==> config.mk <==
export PLATFORM = ihp-sg13g2
export DESIGN_NAME = seq_multplr_controller
export DESIGN_NICKNAME = d
export VERILOG_FILES = /design/src/rtl/seq_multplr_pkg.sv /design/src/rtl/seq_multplr_controller.sv
export SDC_FILE = /design/constraint.sdc
export NUM_CORES = 1
export LEC_CHECK = 0
export ABC_AREA = 1
export ABC_CLOCK_PERIOD_IN_PS = 800
export BUFFER_PORTS_ARGS = -buffer_cell sg13g2_buf_2
export CORE_AREA = 20 20 83 86
export DETAILED_ROUTE_END_ITERATION = 16
export DIE_AREA = 0 0 103 106
export PLACE_DENSITY = 0.36
export SYNTH_ARGS = -nofsm -noshare
export SYNTH_HDL_FRONTEND = slang
export SYNTH_SLANG_ARGS = --single-unit
==> constraint.sdc <==
create_clock -name clk -period 0.8 [get_ports clk]
set_input_delay 0.04 -clock clk [delete_from_list [all_inputs] [get_ports clk]]
set_output_delay 0.04 -clock clk [all_outputs]
set_load 0.1 [all_outputs]
==> src/rtl/seq_multplr_pkg.sv <==
// Shared definitions for the 4-bit sequential multiplier: controller state
// encoding and datapath operation-select values.
package seq_multplr_pkg;

    typedef enum logic [2:0] {
        IDLE  = 3'd0,
        LOAD  = 3'd1,
        EVAL  = 3'd2,
        SHIFT = 3'd3,
        DONE  = 3'd4
    } state_t;

    // Register A/B op select
    localparam logic OP_LOAD  = 1'b0;
    localparam logic OP_SHIFT = 1'b1;
    // Register P op select
    localparam logic OP_CLEAR = 1'b0;
    localparam logic OP_ADD   = 1'b1;

endpackage

==> src/rtl/seq_multplr_controller.sv <==
// Sequencing FSM for the shift-and-add multiplier: LOAD, then WIDTH
// EVAL/SHIFT pairs (optionally cut short once B has no bits left), then DONE.
module seq_multplr_controller
    import seq_multplr_pkg::*;
#(
    parameter int WIDTH      = 4,
    parameter bit EARLY_EXIT = 1'b0,
    localparam int CNT_W     = $clog2(WIDTH + 1)
) (
    input  logic             clk,
    input  logic             clr,
    input  logic             start,
    input  logic             abort,
    input  logic             lsb_b,
    input  logic [WIDTH-1:0] q_b,
    output logic             en_a,
    output logic             ld_shift_a,
    output logic             en_b,
    output logic             ld_shift_b,
    output logic             en_p,
    output logic             ld_add_p,
    output logic             busy,
    output logic             done,
    output logic [CNT_W-1:0] bit_cnt
);

    state_t           state;
    state_t           next_state;
    logic [CNT_W-1:0] cnt_next;
    logic             b_rest_zero;

    // Bits of B above the LSB are all zero, so no further add can occur
    assign b_rest_zero = ((q_b >> 1) == '0);

    always_ff @(posedge clk or posedge clr) begin
        if (clr) begin
            state   <= IDLE;
            bit_cnt <= '0;
        end else begin
            state   <= next_state;
            bit_cnt <= cnt_next;
        end
    end

    always_comb begin
        next_state = state;
        cnt_next   = bit_cnt;
        en_a       = 1'b0;
        ld_shift_a = OP_LOAD;
        en_b       = 1'b0;
        ld_shift_b = OP_LOAD;
        en_p       = 1'b0;
        ld_add_p   = OP_CLEAR;
        done       = 1'b0;
        busy       = (state != IDLE);

        case (state)
            IDLE: begin
                if (start) next_state = LOAD;
            end
            LOAD: begin
                en_a       = 1'b1;
                ld_shift_a = OP_LOAD;
                en_b       = 1'b1;
                ld_shift_b = OP_LOAD;
                en_p       = 1'b1;
                ld_add_p   = OP_CLEAR;
                cnt_next   = '0;
                next_state = EVAL;
            end
            EVAL: begin
                en_p       = lsb_b;
                ld_add_p   = OP_ADD;
                next_state = SHIFT;
            end
            SHIFT: begin
                en_a       = 1'b1;
                ld_shift_a = OP_SHIFT;
                en_b       = 1'b1;
                ld_shift_b = OP_SHIFT;
                cnt_next   = bit_cnt + CNT_W'(1);
                if (bit_cnt == CNT_W'(WIDTH - 1))
                    next_state = DONE;
                else if (EARLY_EXIT && b_rest_zero)
                    next_state = DONE;
                else
                    next_state = EVAL;
            end
            DONE: begin
                done       = 1'b1;
                next_state = IDLE;
            end
            default: begin
                next_state = IDLE;
                cnt_next   = '0;
            end
        endcase

        // Cancel wins over everything, including the DONE pulse's successor
        if (abort && (state != IDLE)) begin
            next_state = IDLE;
            cnt_next   = '0;
        end
    end

endmodule

==> results.sh, run 1 <==
export IMPL_start_util=0.170
export IMPL_path_class="reg -> out"
export IMPL_overflow=0
export IMPL_critPathCaptureType="output port"
export IMPL_place_congestion=0.497
export IMPL_antenna_found_initial=0
export IMPL_ir_drop_uv=19100
export IMPL_clk_path_buf_depth=2
export IMPL_port_buffers=15
export IMPL_slowest_delay_ns=0.21
export IMPL_diodes=0
export IMPL_holdWs_ns=0.103
export IMPL_vias_per_cell=4.72
export IMPL_drive_above_1_share=0.544
export IMPL_syn_to_final_growth_pct=41.9
export IMPL_drv_fanout=0
export IMPL_clk_pin_slew_ns=0.04
export IMPL_worstPathArrival_ns=0.77
export IMPL_avgSynthCellArea_um2=13.9
export IMPL_violations="negative setup slack"
export IMPL_cellPowerDensity_mw_per_mm2=2300
export IMPL_drt_iter0_drc=11
export IMPL_grt_max_degree=7
export IMPL_grt_pass1_vias=350
export IMPL_drtPass1Iterations=2
export IMPL_cts_hold_fix_buffers=0
export IMPL_setup_ws_ns=-0.0103
export IMPL_ys_ff_latch=6
export IMPL_yosysWarnings=1
export IMPL_drt_total_wl_um=1390
export IMPL_hp_class="in -> reg"
export IMPL_synth_distinct_cells=19
export IMPL_setup_viol=1
export IMPL_final_cell_area_um2=909
export IMPL_critical_path_cell_chain="nor2_2 > nand2_2 > o21ai_1 > buf_8"
export IMPL_p_leak_nw=182
export IMPL_rsz0062_at_grt="yes"
export IMPL_fmax_mhz=1230
export IMPL_period_needed_ns=0.810
export IMPL_place_area_um2=806
export IMPL_cts_tree="built"
export IMPL_htreeDepth=1
export IMPL_die_h_um=106
export IMPL_worst_pin_slew_ns=0.215
export IMPL_cts_sinks=6
export IMPL_rows=16
export IMPL_tapCellCount=0
export IMPL_syn_area_um2=640
export IMPL_critPathLaunchType="flip-flop"
export IMPL_routedWlPerCell_um=20.4
export IMPL_vias=321
export IMPL_dieArea_mm2=0.0109
export IMPL_syn_inst=46
export IMPL_clock_latency_ns=0.14
export IMPL_pre_cts_ws_ns=0.0923
export IMPL_postRouteAntennaNets=0
export IMPL_status="finished with violations"
export IMPL_numCtsBuffers=3
export IMPL_nNetsFinal=78
export IMPL_fp_dieW_um=103
export IMPL_synth_net_count=55
export IMPL_io_pins=20
export IMPL_maxSlewHeadroom=0.914
export IMPL_critPathSlowestCell="dfrbpq_2"
export IMPL_hold_violations=0
export IMPL_drv_cap=0
export IMPL_hpwl_um=1120
export IMPL_cts_root_buf="buf_2"
export IMPL_cp_required_ns=0.76
export IMPL_drv_slew=0
export IMPL_fin_crit_sh=1.01
export IMPL_crit_fanout=4
export IMPL_fin_worst_skew_ns=0.00360
export IMPL_ys_seq_area_frac=0.459
export IMPL_core_area_mm2=0.00377
export IMPL_grt_use_total=0.0193
export IMPL_drc=0
export IMPL_grt_pass1_wl_um=2120
-- critical path, delay by kind of cell (launching register included) --
kind                   cells  cell delay (ns)
flip-flops                 1             0.21
AND/OR/NAND/NOR            2             0.14
buffers and inverters      1             0.14
AO/OA/AOI/OAI              1             0.14
-- placed cells by master (no fill, tap or decap), drive strengths merged --
cell / synthesis / final
nor2: 5 / 5
nor2b: 2 / 2
nand2: 13 / 13
nand3: 3 / 3
a21oi: 1 / 1
buf: 2 / 24
nand2b: 1 / 1
nor3: 2 / 2
xnor2: 1 / 1
and2: 1 / 1
xor2: 1 / 1
o21ai: 2 / 2
dfrbpq: 6 / 6
inv: 6 / 6
-- cell type report --
cell class,instances,area (um2)
clock buffer,4,34.5
fill,280,2860
inverter,6,41.7
multi-input combinational,32,308
sequential,6,303
timing repair buffer,20,221
-- flip-flops by register name, summed over array words and instances, names as in the netlist --
| name | cells |
|---|---|
| state | 3 |
| bit_cnt | 3 |
-- path summary, 6_finish.rpt --
path / startpoint / end / slack [ns] / cells after the start
min in group asynchronous: clr / state[2]$_DFFE_PP0P_ / 0.23 / 2
max in group asynchronous: clr / state[0]$_DFFE_PP0P_ / 0.55 / 2
max: state[0]$_DFFE_PP0P_ / en_p / -0.01 / 4
min: start / state[0]$_DFFE_PP0P_ / 0.10 / 3
max reg2reg: state[2]$_DFFE_PP0P_ / bit_cnt[2]$_DFFE_PP0P_ / 0.02 / 6
min reg2reg: bit_cnt[1]$_DFFE_PP0P_ / bit_cnt[1]$_DFFE_PP0P_ / 0.32 / 2
-- stage by stage --
stage / power (mW) / TNS [ns] / utilization / instances
after CTS: 2.04 / -0.0279 / 0.230 / 66
after detailed placement: 1.83 / 0 / 0.213 / 60
after global routing: 2.19 / -0.275 / 0.241 / 68
after floorplan: 1.57 / -1.14 / - / 46
after global placement: 1.84 / 0 / 0.213 / 60
final: 2.09 / -0.0103 / 0.241 / 68
-- kinds of logic after synthesis --
kind of cell,Yosys count,share of synthesized area
xor gates and xnor gates,2,0.0453
buffers and inverters,8,0.0878
AOI/OAI and AO/OA,3,0.0425
DFF,6,0.459
and+or+nand+nor,27,0.365
-- report_power, final --
part	switching (mW)	total, mW	internal, mW
clock network	0.0707	0.158	0.0877
registers	0.0693	0.601	0.532
logic	0.955	1.33	0.378
total	1.09	2.09	0.997
-- layer usage --
metal   up-vias  global-route usage  share of wire  wire length, um
Metal5        -                   0              0                0
Metal4        0                   0              0                0
Metal1      187                   -              -                -
Metal2      134              0.0428           0.55              760
Metal3        0              0.0352           0.45              630
-- Yosys cell counts --
| cell type | number | area, um2 |
|---|---|---|
| nor3_2 | 1 | 16.3 |
| nor2_2 | 1 | 10.9 |
| inv_1 | 3 | 16.3 |
| nand2b_1 | 1 | 9.07 |
| buf_1 | 2 | 14.5 |
| dfrbpq_1 | 6 | 294 |
| nand2_2 | 3 | 32.7 |
| nand2_1 | 10 | 72.6 |
| xnor2_1 | 1 | 14.5 |
| nand3_1 | 3 | 27.2 |
| inv_4 | 1 | 10.9 |
| nor2_1 | 4 | 29.0 |
| o21ai_1 | 2 | 18.1 |
| inv_2 | 2 | 14.5 |
| xor2_1 | 1 | 14.5 |
| and2_1 | 1 | 9.07 |
| nor3_1 | 1 | 9.07 |
| a21oi_1 | 1 | 9.07 |
| nor2b_1 | 2 | 18.1 |
-- timing repair --
| item | CTS | global route |
|---|---|---|
| setup endpoints to repair | 6 | 10 |
| resized for setup | 3 | 5 |
| pin swaps | 3 | 2 |
| setup buffers | 3 | 2 |
| gates cloned | 0 | 0 |
Note: power is estimated with default switching activity, not from simulation.
==> run 2: changes to the inputs <==
Settings changed: ABC_AREA 1 to unset, PLACE_DENSITY 0.36 to 0.37.
==> run 2 against run 1 <==
Against the previous run:
- the run now ends clean
- register-to-register slack hardly changed
- die area unchanged
- final cell count grew 8.8%
- sequential power decreased by 17%
- wire length grew 19%
==> results.sh, run 2 <==
export IMPL_grt_pass1_wl_um=2520
export IMPL_fmax_mhz=1270
export IMPL_nNetsFinal=85
export IMPL_reg2reg_from="state[1]$_DFFE_PP0P_"
export IMPL_grt_use_total=0.0223
export IMPL_yosysWarnings=1
export IMPL_holdWs_ns=0.0696
export IMPL_maxSlewHeadroom=0.913
export IMPL_seq_power_share=0.431
export IMPL_hold_violations=0
export IMPL_yosys_area_top_type="dfrbpq_1"
export IMPL_netSwitchingFraction=0.389
export IMPL_rows=16
export IMPL_r2r_cells=5
export IMPL_cp_required_ns=0.81
export IMPL_overflow=0
export IMPL_die_h_um=106
export IMPL_critPathCaptureType="flip-flop"
export IMPL_drc=0
export IMPL_syn_to_final_growth_pct=56.5
export IMPL_ff2ff_setup_slack_ns=0.01
export IMPL_hold_depth=2
export IMPL_drt_total_wl_um=1650
export IMPL_synth_common_cells="dfrbpq_1 (6), o21ai_1 (6), nor2_1 (5)"
export IMPL_ir_drop_uv=5040
export IMPL_use_metal2=0.0469
export IMPL_setup_viol=0
export IMPL_hp_class="in -> reg"
export IMPL_io_pins=20
export IMPL_utilization=0.277
export IMPL_syn_area_um2=668
export IMPL_vias=377
export IMPL_htreeDepth=1
export IMPL_avgSynthCellArea_um2=13.9
export IMPL_period_needed_ns=0.788
export IMPL_p_int_uw=705
export IMPL_final_common_cell="buf_2"
export IMPL_synth_net_count=57
export IMPL_synth_top_area_frac=0.440
export IMPL_drv_cap=0
export IMPL_p_clk_frac=0.118
export IMPL_rr_endpoint="bit_cnt[2]$_DFFE_PP0P_"
export IMPL_final_cell_mix="buf_2 (11), buf_1 (10), o21ai_1 (6), dfrbpq_2 (6), buf_8 (5)"
export IMPL_worst_pin_slew_ns=0.219
export IMPL_vias_per_cell=5.09
export IMPL_port_buffers=15
export IMPL_cellPowerDensity_mw_per_mm2=1100
export IMPL_clk_path_buf_depth=2
export IMPL_place_congestion=0.495
export IMPL_syn_inst=48
export IMPL_critPathLaunchType="flip-flop"
export IMPL_start_util=0.177
export IMPL_wl_metal3_um=821
export IMPL_drv_fanout=0
export IMPL_power_mw=1.15
export IMPL_cts_root_buf="buf_2"
export IMPL_reg_top3="bit_cnt (3), state (3)"
export IMPL_clk_pin_slew_ns=0.04
export IMPL_drt_iter0_drc=11
export IMPL_numCtsBuffers=3
export IMPL_metal4_usage=0
export IMPL_fp_dieW_um=103
export IMPL_ys_ff_latch=6
export IMPL_routedWlPerCell_um=22.3
export IMPL_worstPathArrival_ns=0.80
export IMPL_tapCellCount=0
export IMPL_grt_pass1_vias=402
export IMPL_cts_tree="built"
export IMPL_p_leak_nw=175
export IMPL_place_area_um2=880
export IMPL_fin_worst_skew_ns=0.000542
export IMPL_min_from="abort"
export IMPL_clock_latency_ns=0.14
export IMPL_grt_busiest_layer="Metal2"
export IMPL_cts_sinks=6
export IMPL_hold_path_end="state[1]$_DFFE_PP0P_"
export IMPL_antenna_found_initial=0
export IMPL_tns_ns=0
export IMPL_p_comb_frac=0.451
export IMPL_rsz0062_at_grt="yes"
export IMPL_grt_max_degree=9
export IMPL_wl_metal2_um=824
export IMPL_postRouteAntennaNets=0
export IMPL_fin_crit_sh=0.985
export IMPL_synth_area_top_cells="dfrbpq_1 (44%), o21ai_1 (8.2%), nor2_1 (5.4%), nand2_1 (4.3%), a21oi_1 (4.1%)"
export IMPL_drive_above_1_share=0.473
export IMPL_ys_seq_area_frac=0.440
export IMPL_dr_wl_metal4_um=2
export IMPL_synth_distinct_cells=21
export IMPL_grt_use_metal3=0.0428
export IMPL_status="finished, final reports clean"
export IMPL_p_sw_uw=449
export IMPL_drtPass1Iterations=2
export IMPL_core_area_mm2=0.00377
export IMPL_synthFlopType="dfrbpq_1"
export IMPL_diodes=0
export IMPL_crit_fanout=7
export IMPL_final_cell_area_mm2=0.00105
export IMPL_drv_slew=0
export IMPL_hpwl_um=1250
export IMPL_dieArea_mm2=0.0109
export IMPL_path_class="reg -> reg"
[run 2: worst max path at each step]
| stage | slack, ns | start | to | cells past startpoint |
|---|---|---|---|---|
| finish | 0.01 | state[1]$_DFFE_PP0P_ | bit_cnt[2]$_DFFE_PP0P_ | 5 |
| CTS | -0.02 | state[0]$_DFFE_PP0P_ | ld_shift_b | 3 |
| global placement | 0.03 | state[0]$_DFFE_PP0P_ | bit_cnt[2]$_DFFE_PP0P_ | 4 |
| global route | -0.05 | state[0]$_DFFE_PP0P_ | bit_cnt[2]$_DFFE_PP0P_ | 4 |
| detailed placement | 0.06 | state[0]$_DFFE_PP0P_ | bit_cnt[2]$_DFFE_PP0P_ | 4 |
| floorplan | -0.20 | state[0]$_DFFE_PP0P_ | ld_shift_b | 3 |
[run 2: kinds of logic (layout without fill, tap and decap cells)]
logic type | count (synthesis) | count (layout) | share of synthesized area
compound gates | 12 | 12 | 0.174
buf+inv | 7 | 33 | 0.0679
flops | 6 | 6 | 0.440
simple gates | 23 | 23 | 0.318
[run 2: per-layer routing]
| metal | up-vias | share of wire |
|---|---|---|
| Metal5 | - | 0 |
| Metal4 | 0 | 0.0012 |
| Metal3 | 2 | 0.50 |
| Metal2 | 158 | 0.50 |
| Metal1 | 217 | - |
[run 2: stage by stage]
step                      std cells  setup slack (ns)
final                            74            0.0120
after global routing             74           -0.0498
after CTS                        65           -0.0244
after detailed placement         62            0.0612
after global placement           62            0.0296
after floorplan                  48            -0.200
[run 2: critical path: stages (launching register included)]
cell      delay [ns]
dfrbpq_2        0.22
buf_1           0.08
a21o_1          0.11
o21ai_1         0.05
a22oi_1         0.09
o21ai_1         0.10
[run 2: timing repair]
action                                  4_1_cts  5_1_grt
resized for setup                             6        5
endpoints found under the setup margin        5       11
gates cloned                                  0        0
hold buffers                                  0        0
pin swaps                                     0        4
setup buffers                                 0        9
[run 2: cell type report]
type	instances	area, um2
clock buffer	3	27.2
sequential	6	305
multi-input combinational	35	352
inverter	4	23.6
timing repair buffer	26	337
fill	276	2730
[run 2: power by group through the flow]
stage | sequential (mW) | combinational [mW] | clock, mW
2_1_floorplan | 0.549 | 0.306 | 0
3_3_place_gp | 0.502 | 0.446 | 0
3_5_place_dp | 0.503 | 0.445 | 0
4_1_cts | 0.499 | 0.476 | 0.142
5_1_grt | 0.504 | 0.545 | 0.155
6_report | 0.497 | 0.521 | 0.137
==> run 3: changes to the inputs <==
Settings changed: GPL_TIMING_DRIVEN set to 0, SKIP_CTS_REPAIR_TIMING set to 1.
==> run 3 against run 2 <==
Against the previous run:
- the run now ends with negative setup slack unresolved
- wire length up 0.97%
- highest routed layer unchanged
- count of clock-buffer cells in the layout stayed put
- clock skew increased by 0.0030 ns
- global-route usage shrank 0.096 points
- final area grew 6.1%
- final cell count rose by 5.4%
- sequential power is essentially flat
==> results.sh, run 3 (synthesis results as in run 2) <==
export IMPL_p_comb_frac=0.455
export IMPL_clk_pin_slew_ns=0.04
export IMPL_die_h_um=106
export IMPL_vias_per_cell=5.09
export IMPL_drt_iter0_drc=25
export IMPL_drc=0
export IMPL_p_clk_frac=0.120
export IMPL_drtPass1Iterations=4
export IMPL_netSwitchingFraction=0.389
export IMPL_fin_worst_skew_ns=0.00351
export IMPL_antenna_found_initial=0
export IMPL_worst_pin_slew_ns=0.218
export IMPL_final_common_cell="buf_2"
export IMPL_hpwl_um=1270
export IMPL_overflow=0
export IMPL_drv_cap=0
export IMPL_fin_crit_sh=1.03
export IMPL_cts_sinks=6
export IMPL_vias=397
export IMPL_routedWlPerCell_um=21.3
export IMPL_grt_use_total=0.0214
export IMPL_utilization=0.294
export IMPL_nNetsFinal=89
export IMPL_fmax_mhz=1220
export IMPL_path_class="reg -> out"
export IMPL_period_needed_ns=0.822
export IMPL_p_int_uw=710
export IMPL_start_util=0.177
export IMPL_rows=16
export IMPL_critPathMostFrequentCell="buf_8"
export IMPL_fp_dieW_um=103
export IMPL_drive_above_1_share=0.513
export IMPL_place_congestion=0.496
export IMPL_status="finished with violations"
export IMPL_port_buffers=15
export IMPL_maxSlewHeadroom=0.913
export IMPL_syn_to_final_growth_pct=66.0
export IMPL_hp_class="in -> reg"
export IMPL_drt_total_wl_um=1660
export IMPL_critPathSlowestCell="dfrbpq_2"
export IMPL_clk_path_buf_depth=2
export IMPL_htreeDepth=1
export IMPL_crit_family="buffers and inverters"
export IMPL_setup_viol=1
export IMPL_p_sw_uw=452
export IMPL_cellPowerDensity_mw_per_mm2=1050
export IMPL_drv_fanout=0
export IMPL_setup_ws_ns=-0.0223
export IMPL_place_area_um2=876
export IMPL_dieArea_mm2=0.0109
export IMPL_cts_tree="built"
export IMPL_tapCellCount=0
export IMPL_crit_fanout=5
export IMPL_holdWs_ns=0.0685
export IMPL_slowest_delay_ns=0.19
export IMPL_grt_pass1_wl_um=2380
export IMPL_p_leak_nw=174
export IMPL_critical_path_buf_inv_count=3
export IMPL_violations="negative setup slack"
export IMPL_final_cell_mix="buf_2 (12), buf_1 (10), buf_8 (6), o21ai_1 (6), dfrbpq_2 (6)"
export IMPL_critPathLaunchType="flip-flop"
export IMPL_hold_violations=0
export IMPL_io_pins=20
export IMPL_reg_top3="bit_cnt (3), state (3)"
export IMPL_final_cell_area_mm2=0.00111
export IMPL_critical_path_cell_chain="buf_8 > buf_16 > or2_1 > nor2_2 > buf_8"
export IMPL_grt_pass1_vias=382
export IMPL_rsz0062_at_grt="yes"
export IMPL_core_area_mm2=0.00377
export IMPL_diodes=0
export IMPL_seq_power_share=0.425
export IMPL_cts_root_buf="buf_2"
export IMPL_worstPathArrival_ns=0.78
export IMPL_ff2ff_setup_slack_ns=0.02
export IMPL_numCtsBuffers=3
export IMPL_grt_max_degree=9
export IMPL_postRouteAntennaNets=0
export IMPL_cp_required_ns=0.76
export IMPL_clock_latency_ns=0.14
export IMPL_ir_drop_uv=6160
export IMPL_drv_slew=0
export IMPL_critPathCaptureType="output port"
## run 3: per-stage QoR
step	setup WS [ns]	power [mW]	cells	setup TNS [ns]
after floorplan	-0.200	0.855	48	-0.533
after global placement	0.00344	0.945	63	0
after detailed placement	-0.0497	0.943	64	-0.0497
after CTS	-0.216	1.08	67	-0.853
after global routing	-0.0590	1.21	78	-0.227
final	-0.0223	1.16	78	-0.0223
## run 3: routing by layer
metal | global-route usage | wire length [um]
Metal5 | 0 | 0
Metal4 | 0 | 2
Metal3 | 0.0418 | 817
Metal2 | 0.0437 | 845
## run 3: worst reg2reg max path, stage by stage, from the launching register on
cell      delay [ns]
dfrbpq_2        0.22
buf_1           0.09
a21o_1          0.12
o21ai_1         0.05
a22oi_1         0.09
o21ai_1         0.10
## run 3: worst paths after layout
path / from / end / cells after the start
max: state[2]$_DFFE_PP0P_ / ld_add_p / 5
min: abort / state[1]$_DFFE_PP0P_ / 2
max reg2reg: state[1]$_DFFE_PP0P_ / bit_cnt[1]$_DFFE_PP0P_ / 5
min reg2reg: bit_cnt[2]$_DFFE_PP0P_ / bit_cnt[2]$_DFFE_PP0P_ / 2
max in group asynchronous: clr / state[0]$_DFFE_PP0P_ / 2
min in group asynchronous: clr / bit_cnt[1]$_DFFE_PP0P_ / 2
## run 3: final cells by class
class	count	area, um2
Fill cell	267	2670
Multi-Input combinational cell	35	352
Timing Repair Buffer	27	343
Sequential cell	6	305
Buffer	3	56.2
Clock buffer	3	27.2
Inverter	4	25.4
## run 3: power by group through the flow
stage	sequential, mW	clock [mW]	combinational, mW
finish	0.494	0.139	0.530
global route	0.498	0.157	0.558
CTS	0.496	0.143	0.444
detailed placement	0.501	0	0.442
global placement	0.502	0	0.443
floorplan	0.549	0	0.306
